--- src/rtl/osiris_i_pkg.sv ---
// rtl/osiris_i_pkg.sv - shared OSIRIS I encodings and pipeline-stage state type
package osiris_i_pkg;

  localparam int REG_ADDR_W = 5;

  localparam logic [1:0] RES_ALU  = 2'b00;
  localparam logic [1:0] RES_LOAD = 2'b01;
  localparam logic [1:0] RES_PC4  = 2'b10;

  typedef enum logic [1:0] {
    EMPTY = 2'd0,
    ONE   = 2'd1,
    TWO   = 2'd2
  } stage_state_t;

endpackage

--- src/rtl/skid_buffer.sv ---
// rtl/skid_buffer.sv - generic 2-entry valid/ready skid buffer with registered ready
module skid_buffer
  import osiris_i_pkg::*;
#(
  parameter int PAYLOAD_W = 8
) (
  input  logic                 i_clk,
  input  logic                 i_rst_n,
  input  logic                 i_flush,
  input  logic                 i_valid,
  output logic                 o_ready,
  input  logic [PAYLOAD_W-1:0] i_data,
  output logic                 o_valid,
  input  logic                 i_ready,
  output logic [PAYLOAD_W-1:0] o_data
);

  stage_state_t         state_q, state_d;
  logic [PAYLOAD_W-1:0] main_q, main_d;
  logic [PAYLOAD_W-1:0] skid_q, skid_d;
  logic                 ready_q, ready_d;
  logic                 acc, deq;

  assign acc = i_valid & ready_q;
  assign deq = (state_q != EMPTY) & i_ready;

  // Next state and register loads; main is the head, skid only fills when the head stalls.
  always_comb begin
    state_d = state_q;
    main_d  = main_q;
    skid_d  = skid_q;
    if (i_flush) begin
      state_d = EMPTY;
    end else begin
      case (state_q)
        EMPTY: begin
          if (acc) begin
            state_d = ONE;
            main_d  = i_data;
          end
        end
        ONE: begin
          if (acc && deq) begin
            main_d = i_data;
          end else if (acc) begin
            state_d = TWO;
            skid_d  = i_data;
          end else if (deq) begin
            state_d = EMPTY;
          end
        end
        TWO: begin
          if (deq) begin
            state_d = ONE;
            main_d  = skid_q;
          end
        end
        default: state_d = EMPTY;
      endcase
    end
    ready_d = (state_d != TWO);
  end

  // State, payload and registered ready; reset also clears both payload slots.
  always_ff @(posedge i_clk) begin
    if (!i_rst_n) begin
      state_q <= EMPTY;
      main_q  <= '0;
      skid_q  <= '0;
      ready_q <= 1'b1;
    end else begin
      state_q <= state_d;
      main_q  <= main_d;
      skid_q  <= skid_d;
      ready_q <= ready_d;
    end
  end

  assign o_ready = ready_q;
  assign o_valid = (state_q != EMPTY);
  assign o_data  = main_q;

endmodule

--- src/rtl/ex_mem_stage_reg.sv ---
// rtl/ex_mem_stage_reg.sv - EX->MEM pipeline register with skid, forward tap, optional stall counter (EX_MEM_STALL_CNT_EN)
module ex_mem_stage_reg
  import osiris_i_pkg::*;
#(
  parameter int WIDTH      = 32,
  parameter int REG_ADDR_W = 5
) (
  input  logic                  i_clk,
  input  logic                  i_rst_n,
  input  logic                  i_valid_EX,
  output logic                  o_ready_EX,
  input  logic [WIDTH-1:0]      i_alu_result_EX,
  input  logic [WIDTH-1:0]      i_write_data_EX,
  input  logic [WIDTH-1:0]      i_pc_plus4_EX,
  input  logic [REG_ADDR_W-1:0] i_rd_EX,
  input  logic                  i_reg_write_EX,
  input  logic                  i_mem_write_EX,
  input  logic [1:0]            i_result_src_EX,
  input  logic [2:0]            i_funct3_EX,
  input  logic                  i_flush_MEM,
  output logic                  o_valid_MEM,
  input  logic                  i_ready_MEM,
  output logic [WIDTH-1:0]      o_alu_result_MEM,
  output logic [WIDTH-1:0]      o_write_data_MEM,
  output logic [WIDTH-1:0]      o_pc_plus4_MEM,
  output logic [REG_ADDR_W-1:0] o_rd_MEM,
  output logic                  o_reg_write_MEM,
  output logic                  o_mem_write_MEM,
  output logic [1:0]            o_result_src_MEM,
  output logic [2:0]            o_funct3_MEM,
  output logic                  o_fwd_valid_MEM,
  output logic [REG_ADDR_W-1:0] o_fwd_rd_MEM,
  output logic [WIDTH-1:0]      o_fwd_data_MEM,
  output logic [31:0]           o_stall_cnt
);

  localparam int PW = 3 * WIDTH + REG_ADDR_W + 7;

  logic [PW-1:0] in_bus, out_bus;

  // A write to x0 is architecturally a no-op, so it is dropped at capture time.
  assign in_bus = {i_alu_result_EX, i_write_data_EX, i_pc_plus4_EX, i_rd_EX,
                   i_reg_write_EX & (i_rd_EX != '0), i_mem_write_EX,
                   i_result_src_EX, i_funct3_EX};

  skid_buffer #(.PAYLOAD_W(PW)) u_skid (
    .i_clk   (i_clk),
    .i_rst_n (i_rst_n),
    .i_flush (i_flush_MEM),
    .i_valid (i_valid_EX),
    .o_ready (o_ready_EX),
    .i_data  (in_bus),
    .o_valid (o_valid_MEM),
    .i_ready (i_ready_MEM),
    .o_data  (out_bus)
  );

  assign {o_alu_result_MEM, o_write_data_MEM, o_pc_plus4_MEM, o_rd_MEM,
          o_reg_write_MEM, o_mem_write_MEM, o_result_src_MEM, o_funct3_MEM} = out_bus;

  // Only alu results are ready in MEM; loads and pc+4 are resolved later.
  assign o_fwd_valid_MEM = o_valid_MEM & o_reg_write_MEM & (o_result_src_MEM == RES_ALU);
  assign o_fwd_rd_MEM    = o_rd_MEM;
  assign o_fwd_data_MEM  = o_alu_result_MEM;

`ifdef EX_MEM_STALL_CNT_EN
  logic [31:0] stall_cnt_q;

  // Counts cycles the head waits on MEM; survives flush, wraps naturally.
  always_ff @(posedge i_clk) begin
    if (!i_rst_n) begin
      stall_cnt_q <= '0;
    end else if (o_valid_MEM && !i_ready_MEM) begin
      stall_cnt_q <= stall_cnt_q + 32'd1;
    end
  end

  assign o_stall_cnt = stall_cnt_q;
`else
  assign o_stall_cnt = 32'd0;
`endif

endmodule

--- config.mk ---
export PLATFORM = ihp-sg13g2
export DESIGN_NAME = ex_mem_stage_reg
export DESIGN_NICKNAME = d
export VERILOG_FILES = /design/src/rtl/osiris_i_pkg.sv /design/src/rtl/skid_buffer.sv /design/src/rtl/ex_mem_stage_reg.sv
export SDC_FILE = /design/constraint.sdc
export NUM_CORES = 1
export LEC_CHECK = 0
export BUFFER_PORTS_ARGS = -buffer_cell sg13g2_buf_2
export CORE_ASPECT_RATIO = 0.75
export CORE_MARGIN = 22
export CORE_UTILIZATION = 25
export CTS_BUF_LIST = sg13g2_buf_16
export CTS_CLUSTER_DIAMETER = 120
export DETAILED_ROUTE_END_ITERATION = 8
export SLEW_MARGIN = 20
export SYNTH_ARGS = -nofsm -noshare
export SYNTH_HDL_FRONTEND = slang
export SYNTH_SLANG_ARGS = --single-unit
--- constraint.sdc ---
create_clock -name i_clk -period 1.8 [get_ports i_clk]
set_clock_uncertainty 0.2 [all_clocks]
set_input_delay 0.18 -clock i_clk [delete_from_list [all_inputs] [get_ports i_clk]]
set_output_delay 0.18 -clock i_clk [all_outputs]
set_load 0.02 [all_outputs]
==> results of run 1 <==
worst min-delay path by stage:
stage | cells after the start | start | endpoint
5_1_grt | 5 | i_valid_EX | u_skid.state_q[0]
3_3_place_gp | 2 | u_skid.skid_q[6] | u_skid.skid_q[6]
6_report | 5 | i_valid_EX | u_skid.state_q[0]
4_1_cts | 4 | i_valid_EX | u_skid.o_ready
2_1_floorplan | 2 | u_skid.skid_q[6] | u_skid.skid_q[6]
3_5_place_dp | 2 | u_skid.skid_q[79] | u_skid.skid_q[79]
cells in the final DEF (no fill, tap or decap):
cell type / count
dfrbpq_1: 219
buf_8: 14
nor2b_1: 3
buf_2: 288
or2_1: 1
dlygate4sd3_1: 111
and2_1: 2
nor2_1: 2
tielo: 32
nand2_1: 323
a21o_1: 108
nand2b_1: 111
nand3b_1: 2
nand4_1: 108
buf_1: 167
nor4_2: 1
xor2_1: 1
buf_4: 8
nand3_1: 2
inv_1: 4
and3_1: 107
o21ai_1: 3
tiehi: 219
buf_16: 35
a21oi_1: 109
nor3_1: 2
mux2_1: 1
what timing repair did:
item,4_1_cts,5_1_grt
endpoints found under the hold margin,120,0
setup buffers,0,2
hold buffers,111,0
endpoints found under the setup margin,0,17
layer usage:
metal | wire length [um] | up-vias
Metal2 | 32490 | 4880
Metal4 | 889 | 0
Metal5 | 0 | -
Metal3 | 21080 | 165
Metal1 | - | 5659
worst reg2reg max path, stage by stage (launching register included):
cell	delay (ps)
dfrbpq_1	220
nand3b_1	150
o21ai_1	170
buf_8	140
buf_1	130
buf_2	110
buf_1	150
a21o_1	140
and3_1	110
stage by stage:
stage / setup TNS (ps) / worst slack [ps]
after global placement: 0 / 122.4
final: 0 / 79.18
after floorplan: 0 / 427.5
after detailed placement: 0 / 73.85
after global routing: -7.701 / -7.701
after CTS: 0 / 65.06
kinds of logic (layout without fill, tap and decap cells):
logic type | count (synthesis) | after routing
buf+inv | 194 | 627
compound gates | 220 | 220
flops | 219 | 219
simple gates | 664 | 664
mux | 1 | 1
xor+xnor | 1 | 1
other cells | 2 | 251
registers in the layout (all words and copies together) (netlist names):
register	flops
u_skid.o_data	108
u_skid.o_ready	1
u_skid.skid_q	108
u_skid.state_q	2
power breakdown:
group | internal (W) | total [W] | switching, W
Sequential | 0.00681 | 0.00688 | 0.0000723
Clock | 0.00275 | 0.00424 | 0.00149
Combinational | 0.000572 | 0.00122 | 0.000648
final cells by class:
| cell class | instances | area (um2) | share of cell area |
|---|---|---|---|
| clock buffer | 34 | 1542 | 0.05373 |
| inverter | 4 | 21.77 | 0.0007586 |
| multi-input combinational | 886 | 8459 | 0.2947 |
| sequential | 219 | 10730 | 0.3738 |
| tie | 251 | 1822 | 0.06347 |
| timing repair buffer | 589 | 6129 | 0.2135 |
==> results.yml, run 1 <==
synthesis:
  synth-xor-area-share: 0.0006785
  ys.flop_type: "dfrbpq_1"
  synth_compound_area_frac: 0.1116
  netlist_top_cells_count: "323 x nand2_1, 219 x dfrbpq_1, 124 x buf_1"
  ys_ff_latch: 219
  ys_types: 26
  synth_comb_area_leader: "simple AND/OR/NAND/NOR gates"
  avgSynthCellArea_um2: 16.44
  ys.warnings.count: 1
  synth_most_common_cell: "nand2_1"
  yosysSeqAreaShare: 0.5015
  synth_top_area_cell: "dfrbpq_1"
  syn_inst: 1301
  synth_area_um2: 21390
  synth-simple-area-share: 0.2823
  synth_area_leaders: "dfrbpq_1 50%, nand2_1 11%, a21o_1 6.4%"
  netlist.area_leader.share: 0.5015
  muxShareOfSynthArea: 0.0008482
sta:
  setup_viol: 0
  hold_viol: 0
  drv_fanout: 0
  fmax_mhz: 581.1
  min_period_over_period: 0.9560
  tightest_slew_ps: 372.3
  holdWs_ps: 97.03
  slew_violations: 0
  slew_headroom: 0.8515
  min_period_ps: 1721
final_layout:
  num-fill-cells: 5479
  area_growth_pct: 34.17
  drive_gt1_frac: 0.1745
  final_cell_area_um2: 28700
  final_util: 0.3409
  stdcell_count: 1983
  fin_nets: 2097
  num_antenna_cells: 0
critical_path:
  arrival_ps: 1660
  crit_family: "buffers and inverters"
  cp-end-kind: "flip-flop"
  worstPathRequired_ps: 1730
  r2r_cells: 8
  rr_endpoint: "u_skid.o_data[49]"
  worstSetupEndpoint: "u_skid.o_data[49]"
  r2r_setup_slack_ps: 160
  r2r-start: "u_skid.state_q[1]"
  startpoint_type: "primary input"
  crit_start: "i_ready_MEM"
  critPathBufInv: 6
  cp_num_cells: 10
  cp_max_fo: 8
  worstPathCellList: "dlygate4sd3_1 -> buf_2 -> nor2b_1 -> o21ai_1 -> buf_8 -> buf_1 -> buf_2 -> buf_1 -> a21o_1 -> and3_1"
  crit_slowest_cell: "dlygate4sd3_1"
  cp_slowest_stage_delay_ps: 360
  worstSetupPathType: "in2reg"
placement:
  gp_congestion: 0.5081
  dpl.hpwl_um: 43480
  io_buffers: 260
  placed_area_um2: 25330
  place_inst: 1836
power_and_ir_drop:
  peakVddDrop_mv: 21.74
  leakage_nw: 3623
  power_density_nw_per_um2: 430.1
  p_total_w: 0.01234
global_routing:
  use_metal3: 0.08806
  overflow: 0
  grt_pass1_wl_um: 81980
  grtUsagemetal4: 0
  top_usage_layer: "Metal2"
  first_global_vias: 11150
  grt_use_total: 0.06091
  antenna_found_initial: 2
  metal2_usage: 0.1637
  grt_max_degree: 9
floorplanning:
  die_h_um: 297.3
  die_x_um: 381.8
  dieArea_um2: 113500
  io_pins: 293
  nWellTaps: 0
  fp.coreArea_um2: 84180
  initial_core_util: 0.2541
  num_rows: 66
cts:
  htreeDepth: 2
  cts_tree: "built"
  cts_buffer_depth: 3
  clk_pin_slew_ps: 30
  clock_latency_ps: 260
  cts_resized: 0
  cts_buffers: 33
  cts-root-buf: "buf_16"
  numClockSinks: 219
drt:
  drt_iter0_drc: 523
  wl_um: 54460
  drc: 0
  antenna_left: 0
  wl_per_cell_um: 27.46
  via_per_inst: 5.398
  firstDrtPassIters: 5
  dr_total_vias: 10700
run_status:
  status: "finished clean"
job:
  max_cap_violations: 0
hold_path:
  hold_path_class: "in2reg"
No activity file was read; power rests on OpenSTA's default activity.
==> inputs of run 2 (changes only) <==
CELL_PAD_IN_SITES_DETAIL_PLACEMENT = 2   (was unset)
CELL_PAD_IN_SITES_GLOBAL_PLACEMENT = 2   (was unset)
PLACE_DENSITY_LB_ADDON = 0.1   (was unset)
==> run 2 against run 1 <==
  * Die area stayed put
  * Sequential share of layout area rose by 0.18 points
  * Final cell count fell by 0.35%
  * Clock power is 0.9% higher
  * Total power increased by 0.31%
  * Setup slack improved by 16 ps
  * Design area is 0.49% lower
  * Worst hold slack lost 1.6 ps
  * First-iteration DRC count decreased by 38%
  * Via count decreased by 3.2%
  * Wire length up 8.4%
  * Critical path type unchanged
  * Highest routed layer unchanged
==> results.yml, run 2 (synthesis gave the netlist of run 1 again) <==
final_layout:
  area_growth_pct: 33.52
  num_antenna_cells: 0
  fin_nets: 2090
  multi_input_area_um2: 8459
  final_common_cell: "nand2_1"
  final_util: 0.3393
  register_area_um2: 10730
  num-fill-cells: 5883
  drive_gt1_frac: 0.1776
  mostFrequentLayoutCells: "323 x nand2_1, 297 x buf_2, 219 x dfrbpq_1, 219 x tiehi, 154 x buf_1"
drt:
  wl_metal2_um: 34270
  drt_iter0_drc: 323
  firstDrtPassIters: 4
  antenna_left: 0
  wl_metal4_um: 280
  wl_um: 59040
  drc: 0
  wl_per_cell_um: 29.88
  dr_total_vias: 10360
  via_per_inst: 5.245
  top_layer: "Metal4"
  wl_metal3_um: 24490
sta:
  slew_violations: 0
  min_period_ps: 1705
  fmax_mhz: 586.4
  min_period_over_period: 0.9474
  setup_viol: 0
  holdWs_ps: 95.43
  drv_fanout: 0
  tightest_slew_ps: 259.3
  slew_headroom: 0.8966
  setup_tns_ps: 0
  grt_setup_unrepaired: "no"
  hold_viol: 0
cts:
  cts-root-buf: "buf_16"
  clk_pin_slew_ps: 30
  cts_resized: 0
  cts_buffers: 33
  cts_tree: "built"
  cts_buffer_depth: 3
  htreeDepth: 2
  numClockSinks: 219
  clock_latency_ps: 250
hold_path:
  hold_path_class: "reg2reg"
global_routing:
  grt_pass1_wl_um: 88640
  antenna_found_initial: 0
  grt_use_total: 0.06657
  grt_max_degree: 9
  overflow: 0
  first_global_vias: 11900
critical_path:
  startpoint_type: "primary input"
  critPathBufInv: 6
  cp_max_fo: 8
  cp-end-kind: "flip-flop"
  worstSetupPathType: "in2reg"
  path_common_cell: "buf_2"
  cp_slowest_stage_delay_ps: 360
  worstPathRequired_ps: 1730
  crit_family: "buffers and inverters"
  arrival_ps: 1640
  worstPathCellList: "dlygate4sd3_1 -> buf_2 -> nand3b_1 -> o21ai_1 -> buf_2 -> buf_4 -> buf_8 -> buf_1 -> a21o_1 -> and3_1"
  crit_slowest_cell: "dlygate4sd3_1"
power_and_ir_drop:
  p_total_w: 0.01238
  leakage_nw: 3575
  power_density_nw_per_um2: 433.5
  peakVddDrop_mv: 10.21
floorplanning:
  fp.coreArea_um2: 84180
  die_x_um: 381.8
  dieArea_um2: 113500
  io_pins: 293
  die_h_um: 297.3
  initial_core_util: 0.2541
  nWellTaps: 0
  num_rows: 66
placement:
  gp_congestion: 0.5145
  io_buffers: 260
  dpl.hpwl_um: 47120
job:
  max_cap_violations: 0
run_status:
  status: "finished clean"
run 2: changes by cell type in the layout (fill, tap and decap cells not counted):
cell | before | now
buf_4 | 8 | 11
buf_2 | 288 | 297
dlygate4sd3_1 | 111 | 112
buf_8 | 14 | 8
buf_1 | 167 | 154
buf_16 | 35 | 34
run 2: what timing repair did:
item,in CTS,in global routing
hold endpoints to repair,113,0
hold buffers,112,0
setup buffers,1,1
pin swaps,1,0
setup endpoints to repair,6,1
run 2: path summary, 6_finish.rpt:
kind                        to              start  depth (start not counted)  slack, ps
max          u_skid.o_data[90]        i_ready_MEM                         10         90
min          u_skid.skid_q[47]  u_skid.skid_q[47]                          2        100
max reg2reg  u_skid.o_data[90]  u_skid.state_q[1]                          8        170
min reg2reg  u_skid.skid_q[47]  u_skid.skid_q[47]                          2        100
run 2: cell type report:
cell class              instances  area share
tie cells                     251     0.06378
inverters                       4   0.0007623
multi-input cells             886      0.2962
flip-flops and latches        219      0.3756
repair buffers                582      0.2097
clock buffers                  34     0.05400
run 2: routing by layer:
| metal | up-vias | global-route usage |
|---|---|---|
| Metal2 | 4715 | 0.1715 |
| Metal1 | 5623 | - |
| Metal5 | - | 0 |
| Metal4 | 0 | 0 |
| Metal3 | 26 | 0.1021 |
run 2: report_power, final:
part / internal [W] / total (W) / switching, W
Clock: 0.00275 / 0.00428 / 0.00153
Combinational: 0.000569 / 0.00121 / 0.000645
Sequential: 0.00681 / 0.00689 / 0.0000753
run 2: through the flow:
step / instances / setup WS, ps / instance area [um2]
after floorplan: 1550 / 427.5 / 23200
after global placement: 1828 / 43.31 / 25170
after detailed placement: 1828 / -8.263 / 25170
after CTS: 1975 / 109.8 / 28560
after global routing: 1976 / 2.111 / 28560
final: 1976 / 94.76 / 28560
run 2: worst reg2reg max path, delay by kind of cell, from the launching register on:
kind / cells / stage delay, ps
buf+inv: 4 / 540
simple gates: 2 / 290
compound gates: 2 / 260
flops: 1 / 210
==> inputs of run 3 (changes only) <==
clock period = 2 ns   (was 1.8 ns; I/O delays follow)
==> run 3 against run 2 <==
  * Wire length up 1.1%
  * Sequential power down 10%
  * Final cell count down 0.40%
  * Flip-flop and latch count unchanged
  * Setup slack better by 120 ps
  * Global-route usage up 0.12 points
  * Register-to-register slack better by 50 ps
  * Critical endpoint is now u_skid.skid_q[34]
  * Highest routed layer unchanged
==> results.yml, run 3 (synthesis gave the netlist of run 1 again) <==
run_status:
  status: "finished clean"
global_routing:
  grt_pass1_wl_um: 90060
  antenna_found_initial: 0
  overflow: 0
  grt_max_degree: 9
  grt_use_total: 0.06774
  first_global_vias: 11950
critical_path:
  worstPathRequired_ps: 1930
  path_common_cell: "buf_2"
  crit_slowest_cell: "dlygate4sd3_1"
  cp_max_fo: 8
  cp-end-kind: "flip-flop"
  arrival_ps: 1710
  worstPathCellList: "dlygate4sd3_1 -> buf_2 -> nor4_2 -> buf_2 -> buf_2 -> buf_1 -> buf_1 -> nand2b_1 -> a21oi_1"
  worstSetupPathType: "in2reg"
  cp_slowest_stage_delay_ps: 390
  startpoint_type: "primary input"
placement:
  gp_congestion: 0.5117
  dpl.hpwl_um: 46990
  dp_slack_ps: 169.1
  io_buffers: 260
  placed_area_um2: 25010
  place_inst: 1823
hold_path:
  hold_path_class: "in2reg"
floorplanning:
  io_pins: 293
  fp.coreArea_um2: 84180
  nWellTaps: 0
  die_h_um: 297.3
  num_rows: 66
  die_x_um: 381.8
  dieArea_um2: 113500
  initial_core_util: 0.2541
sta:
  fin_ws_ps: 216.1
  tightest_slew_ps: 280.4
  min_period_ps: 1784
  hold_viol: 0
  min_period_over_period: 0.8919
  slew_headroom: 0.8882
  setup_tns_ps: 0
  holdWs_ps: 100.7
  fmax_mhz: 560.6
  drv_fanout: 0
  grt_setup_unrepaired: "no"
  slew_violations: 0
  setup_viol: 0
drt:
  drc: 0
  firstDrtPassIters: 6
  wl_per_cell_um: 30.33
  dr_total_vias: 10370
  wl_metal2_um: 35040
  wl_metal4_um: 252
  wl_um: 59690
  antenna_left: 0
  drt_iter0_drc: 312
  via_per_inst: 5.269
  wl_metal3_um: 24400
final_layout:
  drive_gt1_frac: 0.1687
  fin_nets: 2082
  area_growth_pct: 32.60
  num_antenna_cells: 0
  mostFrequentLayoutCells: "323 x nand2_1, 288 x buf_2, 219 x dfrbpq_1, 219 x tiehi, 167 x buf_1"
  stdcell_count: 1968
  final_cell_area_um2: 28370
  final_common_cell: "nand2_1"
cts:
  cts_buffer_depth: 3
  cts_buffers: 33
  numClockSinks: 219
  htreeDepth: 2
  cts-root-buf: "buf_16"
  clock_latency_ps: 260
  cts_tree: "built"
  clk_pin_slew_ps: 30
job:
  max_cap_violations: 0
power_and_ir_drop:
  leakage_nw: 3580
  peakVddDrop_mv: 17.12
  power_density_nw_per_um2: 393.5
[run 3: cell count changes in the layout (fill, tap and decap cells not counted), sizes merged]
cell	before	now
buf	504	497
dlygate4sd3	112	111
[run 3: cell type report]
cell class / count / area (um2)
tie cells: 251 / 1822
repair buffers: 574 / 5790
flip-flops and latches: 219 / 10730
fillers: 5888 / 55820
inverters: 4 / 21.77
clock buffers: 34 / 1542
multi-input cells: 886 / 8462
[run 3: final timing paths]
check	from	endpoint	slack, ps	depth (start not counted)
worst max-delay path	i_ready_MEM	u_skid.skid_q[34]	220	9
worst min-delay path	i_valid_EX	u_skid.o_ready	100	4
worst max register to register	u_skid.state_q[1]	u_skid.skid_q[34]	220	8
worst min register to register	u_skid.skid_q[61]	u_skid.skid_q[61]	100	2
[run 3: repair_timing]
item                       CTS  global route
gates resized for setup      0             1
setup buffers                0             0
setup endpoints to repair    0             3
hold buffers               111             0
hold endpoints to repair   113             0
[run 3: where the power goes]
part | total (W) | switching, W | internal (W)
sequential | 0.00620 | 0.0000666 | 0.00613
clock | 0.00388 | 0.00141 | 0.00247
combinational | 0.00108 | 0.000584 | 0.000497
[run 3: worst max-delay path, delay by kind of cell]
kind                   cells  cell delay [ps]
buffers and inverters      6             1220
and+or+nand+nor            2              250
AOI/OAI and AO/OA          1               60
[run 3: through the flow]
stage          power (W)    util
6_report         0.01116  0.3370
3_3_place_gp    0.007201  0.2970
5_1_grt          0.01156  0.3370
4_1_cts          0.01128  0.3369
2_1_floorplan   0.006867       -
3_5_place_dp    0.007209  0.2971
[run 3: metal layers]
layer	track usage	vias up	share of wire
Metal5	0	-	0
Metal4	0	0	0.0042
Metal1	-	5610	-
Metal3	0.1024	38	0.41
Metal2	0.1764	4722	0.59
